===== src/rtl/conf_word_sequencer.sv =====
// Configuration word sequencer: reads a per-select header, then streams the sub-block's words onto the write bus.
// Optional trailing XOR checksum word enabled by defining CONF_CHKSUM_EN.
module conf_word_sequencer #(
  parameter int DATA_W    = 32,
  parameter int ADDR_W    = 8,
  parameter int CNT_W     = 6,
  parameter int HDR_BASE  = 0,
  parameter int MAX_WORDS = 32
) (
  input  logic              conf_clk,
  input  logic              reset,
  input  logic              conf_en,
  input  logic [2:0]        current_select,
  output logic              mem_rd,
  output logic [ADDR_W-1:0] mem_addr,
  input  logic [DATA_W-1:0] mem_rdata,
  output logic              wr_en,
  output logic [CNT_W-1:0]  wr_idx,
  output logic [DATA_W-1:0] wr_data,
  output logic [7:0]        blk_sel,
  output logic              conf_ack,
  output logic              seq_error
);

  typedef enum logic [2:0] {IDLE, HDR, HLAT, STREAM, DRAIN, ACK, HOLD, ERR} state_t;

`ifdef CONF_CHKSUM_EN
  localparam logic [CNT_W:0] TRAIL_WORDS = (CNT_W+1)'(1);
`else
  localparam logic [CNT_W:0] TRAIL_WORDS = '0;
`endif

  state_t              r_state;
  logic [2:0]          r_sel;
  logic [2:0]          r_last_sel;
  logic [ADDR_W-1:0]   r_base;
  logic [CNT_W-1:0]    r_cnt;
  logic [CNT_W:0]      r_i;
  logic                r_mem_rd;
  logic [ADDR_W-1:0]   r_mem_addr;
  logic                r_conf_ack;
  logic                r_seq_error;
  logic                r_rd_vld_p0;
  logic [CNT_W-1:0]    r_rd_idx_p0;
  logic                r_wr_en_p1;
  logic [CNT_W-1:0]    r_wr_idx_p1;
  logic [7:0]          r_blk_sel_p1;
`ifdef CONF_CHKSUM_EN
  logic [DATA_W-1:0]   r_xor;
`endif

  logic [ADDR_W-1:0]   w_hdr_base;
  logic [CNT_W-1:0]    w_hdr_cnt;
  logic [CNT_W:0]      w_nreads;
  logic                w_start;
  logic                w_wr_go;

  assign w_hdr_base = mem_rdata[ADDR_W-1:0];
  assign w_hdr_cnt  = mem_rdata[ADDR_W+CNT_W-1:ADDR_W];
  assign w_nreads   = {1'b0, r_cnt} + TRAIL_WORDS;
  assign w_start    = conf_en && (current_select != 3'd0) && (current_select != 3'd7) &&
                      (current_select != r_last_sel);
  // Dropping conf_en discards the word still in flight from memory.
  assign w_wr_go    = r_rd_vld_p0 && conf_en;

  always_ff @(posedge conf_clk or posedge reset) begin
    if (reset) begin
      r_state      <= IDLE;
      r_sel        <= '0;
      r_last_sel   <= '0;
      r_base       <= '0;
      r_cnt        <= '0;
      r_i          <= '0;
      r_mem_rd     <= 1'b0;
      r_mem_addr   <= '0;
      r_conf_ack   <= 1'b0;
      r_seq_error  <= 1'b0;
      r_rd_vld_p0  <= 1'b0;
      r_rd_idx_p0  <= '0;
      r_wr_en_p1   <= 1'b0;
      r_wr_idx_p1  <= '0;
      r_blk_sel_p1 <= '0;
`ifdef CONF_CHKSUM_EN
      r_xor        <= '0;
`endif
    end else begin
      // p0 -> p1: a read issued last cycle becomes a write this cycle
      r_wr_en_p1   <= w_wr_go;
      r_wr_idx_p1  <= w_wr_go ? r_rd_idx_p0 : '0;
      r_blk_sel_p1 <= w_wr_go ? (8'd1 << r_sel) : 8'd0;
`ifdef CONF_CHKSUM_EN
      if (r_wr_en_p1) r_xor <= r_xor ^ mem_rdata;
`endif
      r_mem_rd    <= 1'b0;
      r_rd_vld_p0 <= 1'b0;
      r_conf_ack  <= 1'b0;

      if (!conf_en && r_state != IDLE && r_state != ERR) begin
        r_state    <= IDLE;
        r_last_sel <= '0;
      end else begin
        case (r_state)
          IDLE: begin
            if (!conf_en) begin
              r_last_sel <= '0;
            end else if (w_start) begin
              r_sel      <= current_select;
              r_mem_rd   <= 1'b1;
              r_mem_addr <= ADDR_W'(HDR_BASE) + ADDR_W'(current_select);
              r_state    <= HDR;
            end
          end
          HDR: r_state <= HLAT;
          HLAT: begin
            if (int'(w_hdr_cnt) > MAX_WORDS) begin
              r_seq_error <= 1'b1;
              r_state     <= ERR;
            end else if (w_hdr_cnt == '0) begin
              r_conf_ack <= 1'b1;
              r_last_sel <= r_sel;
              r_state    <= ACK;
            end else begin
              r_base      <= w_hdr_base;
              r_cnt       <= w_hdr_cnt;
              r_mem_rd    <= 1'b1;
              r_mem_addr  <= w_hdr_base;
              r_rd_vld_p0 <= 1'b1;
              r_rd_idx_p0 <= '0;
              r_i         <= (CNT_W+1)'(1);
`ifdef CONF_CHKSUM_EN
              r_xor       <= '0;
`endif
              r_state     <= STREAM;
            end
          end
          STREAM: begin
            if (r_i < w_nreads) begin
              r_mem_rd    <= 1'b1;
              r_mem_addr  <= r_base + ADDR_W'(r_i);
              // The trailing checksum read is never turned into a write.
              r_rd_vld_p0 <= (r_i < {1'b0, r_cnt});
              r_rd_idx_p0 <= r_i[CNT_W-1:0];
              r_i         <= r_i + (CNT_W+1)'(1);
            end else begin
              r_state <= DRAIN;
            end
          end
          DRAIN: begin
`ifdef CONF_CHKSUM_EN
            if (r_xor == mem_rdata) begin
              r_conf_ack <= 1'b1;
              r_last_sel <= r_sel;
              r_state    <= ACK;
            end else begin
              r_seq_error <= 1'b1;
              r_state     <= ERR;
            end
`else
            r_conf_ack <= 1'b1;
            r_last_sel <= r_sel;
            r_state    <= ACK;
`endif
          end
          ACK:  r_state <= HOLD;
          HOLD: r_state <= IDLE;
          ERR: begin
            if (!conf_en) begin
              r_state    <= IDLE;
              r_last_sel <= '0;
            end
          end
          default: r_state <= IDLE;
        endcase
      end
    end
  end

  // Write data is the memory's registered read port, gated so the bus idles at zero.
  assign mem_rd    = r_mem_rd;
  assign mem_addr  = r_mem_addr;
  assign wr_en     = r_wr_en_p1;
  assign wr_idx    = r_wr_idx_p1;
  assign wr_data   = r_wr_en_p1 ? mem_rdata : '0;
  assign blk_sel   = r_blk_sel_p1;
  assign conf_ack  = r_conf_ack;
  assign seq_error = r_seq_error;

endmodule


===== config.mk =====
export PLATFORM = asap7
export DESIGN_NAME = conf_word_sequencer
export DESIGN_NICKNAME = d
export VERILOG_FILES = /design/src/rtl/conf_word_sequencer.sv
export SDC_FILE = /design/constraint.sdc
export NUM_CORES = 1
export LEC_CHECK = 0
export ABC_AREA = 1
export ABC_CLOCK_PERIOD_IN_PS = 644
export BUFFER_PORTS_ARGS = -buffer_cell BUFx4_ASAP7_75t_R
export CORE_ASPECT_RATIO = 0.7
export CORE_UTILIZATION = 42
export CORNER = TC
export DETAILED_ROUTE_END_ITERATION = 12
export PLACE_DENSITY = 0.63
export REMOVE_ABC_BUFFERS = 1
export SYNTH_ARGS = -nofsm -noshare
export SYNTH_HDL_FRONTEND = slang
export SYNTH_SLANG_ARGS = --single-unit
export TNS_END_PERCENT = 30

===== constraint.sdc =====
# times in ps, capacitances in fF
create_clock -name conf_clk -period 644 [get_ports conf_clk]
set_input_delay 64.4 -clock conf_clk [delete_from_list [all_inputs] [get_ports conf_clk]]
set_output_delay 64.4 -clock conf_clk [all_outputs]
set_load 5 [all_outputs]

== Word-level counts from Yosys, hierarchy flattened ==
Cells that the tools add are included.
W data, S select, Z words.
Storage, ports and cells
  output and inout bits: 58
  register bits: 63
  input port bits: 38
  word-level logic and storage cells: 109
Operators by class
  muxes and demuxes: 42
  shifts and indexed selects: 1
  bitwise operators: 3
  equal/unequal tests: 22
  reductions and logical operators: 22
  order comparisons: 2
  add/sub/neg operators: 2
Operators with widths (count)
  $mux W8: 6
  $mux W32: 1
  $mux W3: 10
  $mux W6: 4
  $ne A3 B3 Y1 const B: 8
  $pmux W3 S8: 1
  $pmux W8 S3: 1
  $mux W7: 3
  $reduce_and A4 Y1: 4
  $pmux W7 S2: 1
  $eq A3 B3 Y1 const B: 4
  $pmux W6 S2: 1
  $mux W1: 10
  $ne A2 B2 Y1 const B: 5
  $pmux W3 S3: 1
  $reduce_bool A3 Y1: 3
  $add A8 B7 Y8: 1
  $shl A1 B3 Y8 const A: 1
  $add A7 B1 Y7 const B: 1
  $lt A7 B6 Y1: 1
  $reduce_and A7 Y1: 1
  $eq A3 B2 Y1 const B: 2
  $gt A6 B6 Y1 const B: 1
  $logic_and A1 B1 Y1: 6
  14 further kinds: 17

== Longest topological paths before layout ==
Gate-level depths: netlist (run 1).
  depth in word-level cells: 8
  depth in mapped cells: 12
  gate-level depth less buffers: 11

== Worst setup path after synthesis (run 1) ==
Ideal clock, no wire load.
  path type: register to register
  start point: register r_state[0]
  end point: register r_mem_addr[6] (netlist: mem_addr[6])
  clock period less this slack: 315.3 ps
  cell stages (with the launch flop): 9
  path buffers: 1
  library setup time: 25.3 ps
  data required time: 618.7 ps
  path slack: 328.7 ps
  arrival time: 290.0 ps
  cells stage by stage: DFFASRHQNx1 INVx1 AOI21x1 NAND2x1 NAND3x1 OAI21x1 BUFx6f NOR3x1 AOI21x1
On the way
  word-level cells in the longest chain between the ends: 5
  elaborated cells on any way between the ends: 16
  those cells by class: eq/ne: 8; mux: 1; bitwise: 1; reduce/logical: 6
Ends and longest elaborated chain
  from (decl): line 33  | state_t r_state;
  from (signal assigned): line 68  | r_state <= IDLE;
  from (signal assigned): line 99  | r_state <= IDLE;
  from (signal assigned): line 110  | r_state <= HDR;
  parallel branches: the longest is 5 deep, another holds $reduce_and A7 Y1
  to (signal assigned): line 109  | r_mem_addr <= ADDR_W'(HDR_BASE) + ADDR_W'(current_select);
  to (signal assigned): line 126  | r_mem_addr <= w_hdr_base;
  to (signal assigned): line 139  | r_mem_addr <= r_base + ADDR_W'(r_i);
  to (decl): line 40  | logic [ADDR_W-1:0] r_mem_addr;
Several ways; the timed one is not identified.
A chain may end at the register's enable or synchronous reset.

== Final worst setup path (run 1) ==
  start point: register r_state[0]
  end point: register r_i[2]
On the way
  word-level cells in the longest chain between the ends: 5
  elaborated cells on any way between the ends: 13
  those cells by class: eq/ne: 6; mux: 1; bitwise: 1; reduce/logical: 5
Ends and longest elaborated chain
  parallel branches: the longest is 5 deep, another holds $reduce_and A5 Y1
  to (signal assigned): line 129  | r_i <= (CNT_W+1)'(1);
  to (signal assigned): line 143  | r_i <= r_i + (CNT_W+1)'(1);
  to (decl): line 38  | logic [CNT_W:0] r_i;
Several ways; the timed one is not identified.

==> qor.txt, run 1 <==
Routed len/inst: 1.75 um
First-pass GRT wire length: 1890 um
Worst hold slack: 29.8 ps
Critical setup path kind: flip-flop to flip-flop
Vias: 4032
Yosys cell types: 32
Setup violators final: 0
Worst VDD drop: 2.09 mV
Flops & latches, synth: 63
I/O Pins: 96
Clk sinks: 63
# rows: 35
Placed instance count: 651
Hpwl dp: 944 um
DRC: 0
CP Data Arrival Time: 482 ps
Final Max Tran Viols: 0
Psw: 281 uW
Clock buffer depth: 2
Avg Vias per Cell: 6.04
M3 Wirelength: 497 um
Worst Reg-to-Reg Cells: 8
Syn Std Cell Area: 57.5 sq um
Area delta synth->final: 26.2%
Power per cell area: 8550 nW/um^2
Min Tclk post-route: 437 ps
Sequential share of the synthesized area: 0.415
Vias in the first global route: 3783
Port bufs: 95
Clock latency on the worst-skew pair: 63 ps
Async SR Flop Fraction: 1.00
Layout cell share with drive strength beyond 1: 0.291
Cell Area, Placed: 70.7 sq um
Clk slew on worst S/H paths: 21 ps
Sequential power share: 0.330
Net Sw Frac: 0.453
GPL Wtd Cong: 0.562
Ys flop type: DFFASRHQNx1
Hold-fix buffers, CTS: 0
Antenna diode count: 0
Internal: 340 uW
CTS Buf Count: 9
Clock Skews: 3.61 ps
CP required: 689 ps
Hold Violations, Final: 0
DR pass1 iterations: 3
Core area: 132 sq um
Starting DRT DRC Count: 115
Die height: 11.8 um
Rel. slew slack: 0.307
CTS tree: built
WHS Path Cells: 2
CTS H-tree lvls: 3
Status: finished clean
NumNets Final: 632
Crit end category: flip-flop
CTS Root Cell: BUFx4
Post-Layout Cell Count: 667
Synth Instances: 437
Least-Margin Pin Slew: 222 ps
Max-Cap Viols: 0
WL M4: 128 um
Fmax: 2290 MHz
Gr usage total: 0.0788
RSZ-0062 raised after global routing: false
Lkg Pwr: 56.9 nW
GRT overflow: 0
Combinational cell fraction of total power: 0.523
M2 wire length: 503 um
Clk pwr share: 0.147
Avg Inst Size Synth: 0.132 sq um
Synth warnings: 1
HP Class: input pin to flip-flop
Post-CTS setup buffer count: 0
Die Width: 16.0 um
Total Wirelength: 1170 um
Largest net degree at the start of global routing: 64
Critical path peak fanout: 22
Fin crit share: 0.678
Die Area: 188 sq um
Setup TNS: 0 ps
Worst Setup Start Kind: flip-flop
Final instance area: 72.6 sq um
Post-cts repair resize count: 0
Antenna-violating nets left: 0
Initial core utilization: 0.437
critical path: stages (launching register included):
cell and delay [ps]:
DFFASRHQNx1 84, INVx1 34, NAND2x1 70, NOR2x1 35, NAND3x1 33, OAI21x1 75
BUFx3 55, NOR2x1 12, AO21x1 18
stage by stage:
step / total power [mW] / utilization / worst slack [ps]
after CTS: 0.623 / 0.551 / 207
after global routing: 0.645 / 0.551 / 192
after floorplan: 0.470 / - / 253
after global placement: 0.530 / 0.537 / 218
after detailed placement: 0.532 / 0.537 / 212
final: 0.621 / 0.551 / 207
final timing paths:
kind	from	endpoint	slack (ps)
max in group asynchronous	reset	r_i[4]$_DFFE_PP0P_	528
max	r_state[0]$_DFFE_PP0P_	r_i[2]$_DFFE_PP0P_	207
min reg2reg	mem_addr[4]$_DFFE_PP0P_	mem_addr[4]$_DFFE_PP0P_	56
max reg2reg	r_state[0]$_DFFE_PP0P_	r_i[2]$_DFFE_PP0P_	207
min	mem_rdata[9]	r_cnt[1]$_DFFE_PP0P_	30
min in group asynchronous	reset	blk_sel[6]$_DFF_PP0_	52
power groups by stage:
stage | registers (mW) | clock network (mW) | logic (mW)
after global routing | 0.208 | 0.0963 | 0.341
after floorplan | 0.200 | 0 | 0.270
after global placement | 0.207 | 0 | 0.322
after CTS | 0.205 | 0.0929 | 0.325
after detailed placement | 0.208 | 0 | 0.325
final | 0.205 | 0.0914 | 0.325
routing by layer:
layer  vias up  global-route usage  part of all wire
M7           -                   0                 0
M5           0              0.0220             0.032
M1        1597                   -                 -
M2        2156               0.192              0.43
M6           0                   0                 0
M3         233               0.137              0.43
M4          46              0.0384              0.11
Yosys cell counts (2+ instances only):
cell type | number | area (sq um)
INVx1 | 75 | 3.28
NOR2x1 | 70 | 6.12
DFFASRHQNx1 | 63 | 23.9
AO21x1 | 33 | 2.89
NAND2x1 | 32 | 2.80
AND2x2 | 29 | 2.54
OAI21x1 | 26 | 3.03
AND3x1 | 22 | 1.92
AOI21x1 | 15 | 1.75
NAND3x1 | 10 | 1.60
BUFx2 | 8 | 0.583
OA21x2 | 8 | 0.816
XOR2x2 | 8 | 1.28
NOR3x1 | 6 | 0.962
BUFx6f | 4 | 0.583
INVx2 | 4 | 0.233
BUFx3 | 3 | 0.262
NOR2x2 | 3 | 0.437
AO221x1 | 2 | 0.292
FAx1 | 2 | 0.408
NAND2x2 | 2 | 0.292
OR3x1 | 2 | 0.175
cells in the final DEF (no fill, tap or decap):
cell type / n
BUFx10: 3
BUFx2: 1
NOR2x1: 70
INVx4: 4
NOR3x1: 6
BUFx3: 2
AND2x2: 29
OR3x1: 2
DFFASRHQNx1: 63
XNOR2x2: 1
AOI21x1: 15
INVx2: 5
AO32x1: 1
OA21x2: 8
OAI21x1: 26
BUFx4: 104
MAJx2: 1
AND3x1: 22
AND2x4: 1
XOR2x2: 8
AO22x1: 1
AO221x1: 2
AO21x1: 33
NAND3x1: 10
TIEHIx1: 63
INVx1: 74
OR2x2: 1
NAND3x2: 1
NAND2x2: 2
FAx1: 2
AOI22x1: 1
NAND2x1: 32
NOR2x2: 3
flip-flops by register name (all words and copies together) (netlist names), 3 cells and up:
name         count
r_state          3
wr_idx           6
r_i              7
mem_addr         8
r_last_sel       3
blk_sel          8
r_sel            3
r_rd_idx_p0      6
r_base           8
r_cnt            6
final cells by class:
class,count,area [sq um]
Fill cell,740,59.1
Tie cell,63,2.76
Inverter,80,3.62
Sequential cell,63,23.9
Clock buffer,13,1.60
Tap cell,70,2.04
Timing Repair Buffer,97,9.87
Clock inverter,3,0.262
Multi-Input combinational cell,278,28.5
logic make-up (layout without fill, tap and decap cells):
family | after synthesis | in the layout | share of synthesized area
AO/OA/AOI/OAI | 87 | 87 | 0.160
XOR/XNOR | 9 | 9 | 0.0251
adder cells (fa/ha/maj) | 3 | 3 | 0.00938
buffers and inverters | 95 | 193 | 0.0875
flip-flops | 63 | 63 | 0.415
other | 1 | 63 | 0.000761
AND/OR/NAND/NOR | 179 | 179 | 0.302
No activity file was read; power rests on OpenSTA's default activity.
==> inputs of run 2 (changes only) <==
--- a/config.mk
+++ b/config.mk
@@ -5,14 +5,14 @@
 export SDC_FILE = /design/constraint.sdc
 export NUM_CORES = 1
 export LEC_CHECK = 0
-export ABC_AREA = 1
-export ABC_CLOCK_PERIOD_IN_PS = 644
+export ABC_AREA = 0
+export ABC_CLOCK_PERIOD_IN_PS = 400
 export BUFFER_PORTS_ARGS = -buffer_cell BUFx4_ASAP7_75t_R
 export CORE_ASPECT_RATIO = 0.7
 export CORE_UTILIZATION = 42
 export CORNER = TC
 export DETAILED_ROUTE_END_ITERATION = 12
-export PLACE_DENSITY = 0.63
+export PLACE_DENSITY = 0.67
 export REMOVE_ABC_BUFFERS = 1
 export SYNTH_ARGS = -nofsm -noshare
 export SYNTH_HDL_FRONTEND = slang
==> constraint.sdc (replaced) <==
# times in ps, capacitances in fF
create_clock -name conf_clk -period 400 [get_ports conf_clk]
set_input_delay 40 -clock conf_clk [delete_from_list [all_inputs] [get_ports conf_clk]]
set_output_delay 40 -clock conf_clk [all_outputs]
set_load 5 [all_outputs]
==> run 2 against run 1 <==
Effect of this change: total power rose by 55%; fmax rose by 23%; critical path depth fell by 2; flip-flop and latch count did not move; hold slack got worse by 23 ps; clock power rose by 56%; die area fell by 9.7%; via count fell by 7.0%; largest power group unchanged; highest routed layer unchanged.
==> qor.txt, run 2 <==
Status: finished clean
Rel. slew slack: 0.327 (+0.0202)
Avg Inst Size Synth: 0.144 sq um (+9.7%)
Fin crit share: 0.890 (+0.212)
Least-Margin Pin Slew: 215 ps (-6.47 ps)
Final Max Tran Viols: 0 (unchanged)
CTS Root Cell: BUFx4
NumNets Final: 555 (-12%)
Post-CTS setup buffer count: 0 (unchanged)
Cell Area, Placed: 64.9 sq um (-8.2%)
Synth Instances: 353 (-19%)
Hpwl dp: 818 um (-13%)
Clock Skews: 3.83 ps (+0.214 ps)
M3 Wirelength: 451 um (-9.3%)
CP top delay family: compound AO/OA/AOI/OAI gates
M2 wire length: 431 um (-14%)
Post-synth top cells: DFFASRHQNx1, INVx1, AND2x2
Syn Std Cell Area: 51.0 sq um (-11%)
DRC: 0 (unchanged)
I/O Pins: 96 (unchanged)
First-pass GRT wire length: 1670 um (-12%)
CP required: 445 ps (-244 ps)
Clock buffer depth: 2 (unchanged)
Clk sinks: 63 (unchanged)
Min Tclk post-route: 356 ps (-80.5 ps)
Area delta synth->final: 30.9%
Largest net degree at the start of global routing: 64 (unchanged)
Worst hold slack: 7.16 ps (-22.6 ps)
Power per cell area: 14400 nW/um^2 (+69%)
CTS H-tree lvls: 3 (unchanged)
Top post-synthesis cells by area: DFFASRHQNx1, AND2x2, OA21x2, XNOR2x2, NAND2x1
Port bufs: 95 (unchanged)
DR pass1 iterations: 4 (+1)
# rows: 33 (-5.7%)
Sequential share of the synthesized area: 0.469 (+0.0532)
Clock latency on the worst-skew pair: 62 ps (about the same)
CP Data Arrival Time: 401 ps (-81 ps)
GPL Wtd Cong: 0.547 (-2.7%)
Fmax: 2810 MHz (+23%)
CTS Buf Count: 9 (unchanged)
Worst Setup Start Kind: flip-flop
Worst Reg-to-Reg Cells: 6 (-2)
Gr usage total: 0.0770 (-0.00182)
Vias in the first global route: 3428 (-9.4%)
Post-synth top area cell: DFFASRHQNx1
HP Class: input pin to flip-flop
CTS tree: built
Pre-CTS setup slack: 40.5 ps (-171 ps)
Post-synthesis share of cell area spent on xor and xnor gates: 0.0504 (+0.0252)
Lkg Pwr: 54.8 nW (-3.6%)
Antenna-violating nets left: 0 (unchanged)
Avg Vias per Cell: 6.40 (+5.9%)
RSZ-0062 raised after global routing: false
Routed len/inst: 1.79 um (+2.5%)
Critical path peak fanout: 17 (-23%)
Yosys cell types: 36 (+13%)
Ys flop type: DFFASRHQNx1
Core Util, Final: 0.571 (+0.0194)
Most frequent CP cell: OA22x2
Compound-Gate Fraction of Synth Area: 0.163 (+0.00357)
Hold Violations, Final: 0 (unchanged)
Core area: 117 sq um (-11%)
Simple-gate share of the synthesized area: 0.228 (-0.0746)
Die height: 11.2 um (-4.9%)
Starting DRT DRC Count: 87 (-24%)
Flops & latches, synth: 63 (unchanged)
Total power: 964 uW (+55%)
Most common cell in the synthesized netlist: DFFASRHQNx1
Total Wirelength: 1050 um (-9.9%)
Largest family of logic cells by synthesized area: simple AND/OR/NAND/NOR gates
Final instance area: 66.7 sq um (-8.1%)
Initial core utilization: 0.436 (-0.000818)
CP max-delay cell: DFFASRHQNx1
Die Width: 15.2 um (-5.1%)
Hold-fix buffers, CTS: 0 (unchanged)
Max-Cap Viols: 0 (unchanged)
Crit-path cells: INVx1 -> OA211x2 -> OA22x2 -> OA31x2 -> NAND2x2 -> OA22x2
Die Area: 170 sq um (-9.7%)
Most common cell after layout, fill and taps aside: BUFx4
Layout cell share with drive strength beyond 1: 0.446 (+0.155)
CP max stage delay: 93 ps (+9 ps)
Vias: 3751 (-7.0%)
WL M4: 113 um (-12%)
Critical path depth: 6 (-2)
Synth top area share: 0.469 (+0.0532)
Most frequent cells in the layout: BUFx4, DFFASRHQNx1, TIEHIx1
Antenna diode count: 0 (unchanged)
Adder-Cell Fraction of Synth Area: 0.0209 (+0.0115)
GRT overflow: 0 (unchanged)
Clk slew on worst S/H paths: 23 ps (+2 ps)
Buf/Inv on CP: 1 (-1)
Post-cts repair resize count: 0 (unchanged)
Synth warnings: 1 (unchanged)
Setup WS post-layout: 44.0 ps (-164 ps)
Worst VDD drop: 3.19 mV (+53%)
Setup violators final: 0 (unchanged)
Critical setup path kind: flip-flop to flip-flop
Async SR Flop Fraction: 1.00 (unchanged)
Crit end category: flip-flop
WHS Path Cells: 2 (unchanged)
run 2: through the flow:
step / cells / setup TNS (ps)
2_1_floorplan: 400 / -1184
3_3_place_gp: 570 / 0
3_5_place_dp: 570 / 0
4_1_cts: 586 / 0
5_1_grt: 586 / 0
6_report: 586 / 0
run 2: cell families (layout without fill, tap and decap cells):
| logic type | count (synthesis) | count (layout) |
|---|---|---|
| and+or+nand+nor | 127 | 127 |
| adders and majority gates | 7 | 7 |
| buffers and inverters | 67 | 172 |
| AOI/OAI and AO/OA | 72 | 72 |
| DFF | 63 | 63 |
| xor gates and xnor gates | 16 | 16 |
| other | 1 | 63 |
run 2: metal layers:
layer | vias up | part of all wire | track usage
M7 | - | 0 | 0
M6 | 0 | 0 | 0
M5 | 0 | 0.050 | 0.0259
M4 | 63 | 0.11 | 0.0307
M3 | 244 | 0.43 | 0.132
M2 | 2018 | 0.41 | 0.194
M1 | 1426 | - | -
run 2: final timing paths:
| path | end | from | slack (ps) |
|---|---|---|---|
| min | r_base[2]$_DFFE_PP0P_ | mem_rdata[2] | 7 |
| min reg2reg | r_rd_idx_p0[2]$_DFFE_PP0P_ | r_rd_idx_p0[2]$_DFFE_PP0P_ | 58 |
| max reg2reg | mem_addr[7]$_DFFE_PP0P_ | r_i[4]$_DFFE_PP0P_ | 44 |
| max in group asynchronous | r_cnt[2]$_DFFE_PP0P_ | reset | 309 |
| min in group asynchronous | blk_sel[2]$_DFF_PP0_ | reset | 29 |
| max | mem_addr[7]$_DFFE_PP0P_ | r_i[4]$_DFFE_PP0P_ | 44 |
run 2: area by class of cell:
cell class | instances | area [sq um]
flip-flops and latches | 63 | 23.9
tie cells | 63 | 2.76
repair buffers | 104 | 10.5
well taps | 66 | 1.92
clock buffers | 11 | 1.33
fillers | 652 | 50.2
inverters | 52 | 2.32
clock inverters | 5 | 0.467
multi-input cells | 222 | 23.5
run 2: power by group:
part / internal [mW] / total (mW) / switching [mW]
clock: 0.0679 / 0.143 / 0.0752
combinational: 0.270 / 0.507 / 0.237
sequential: 0.247 / 0.313 / 0.0658
total: 0.586 / 0.964 / 0.378
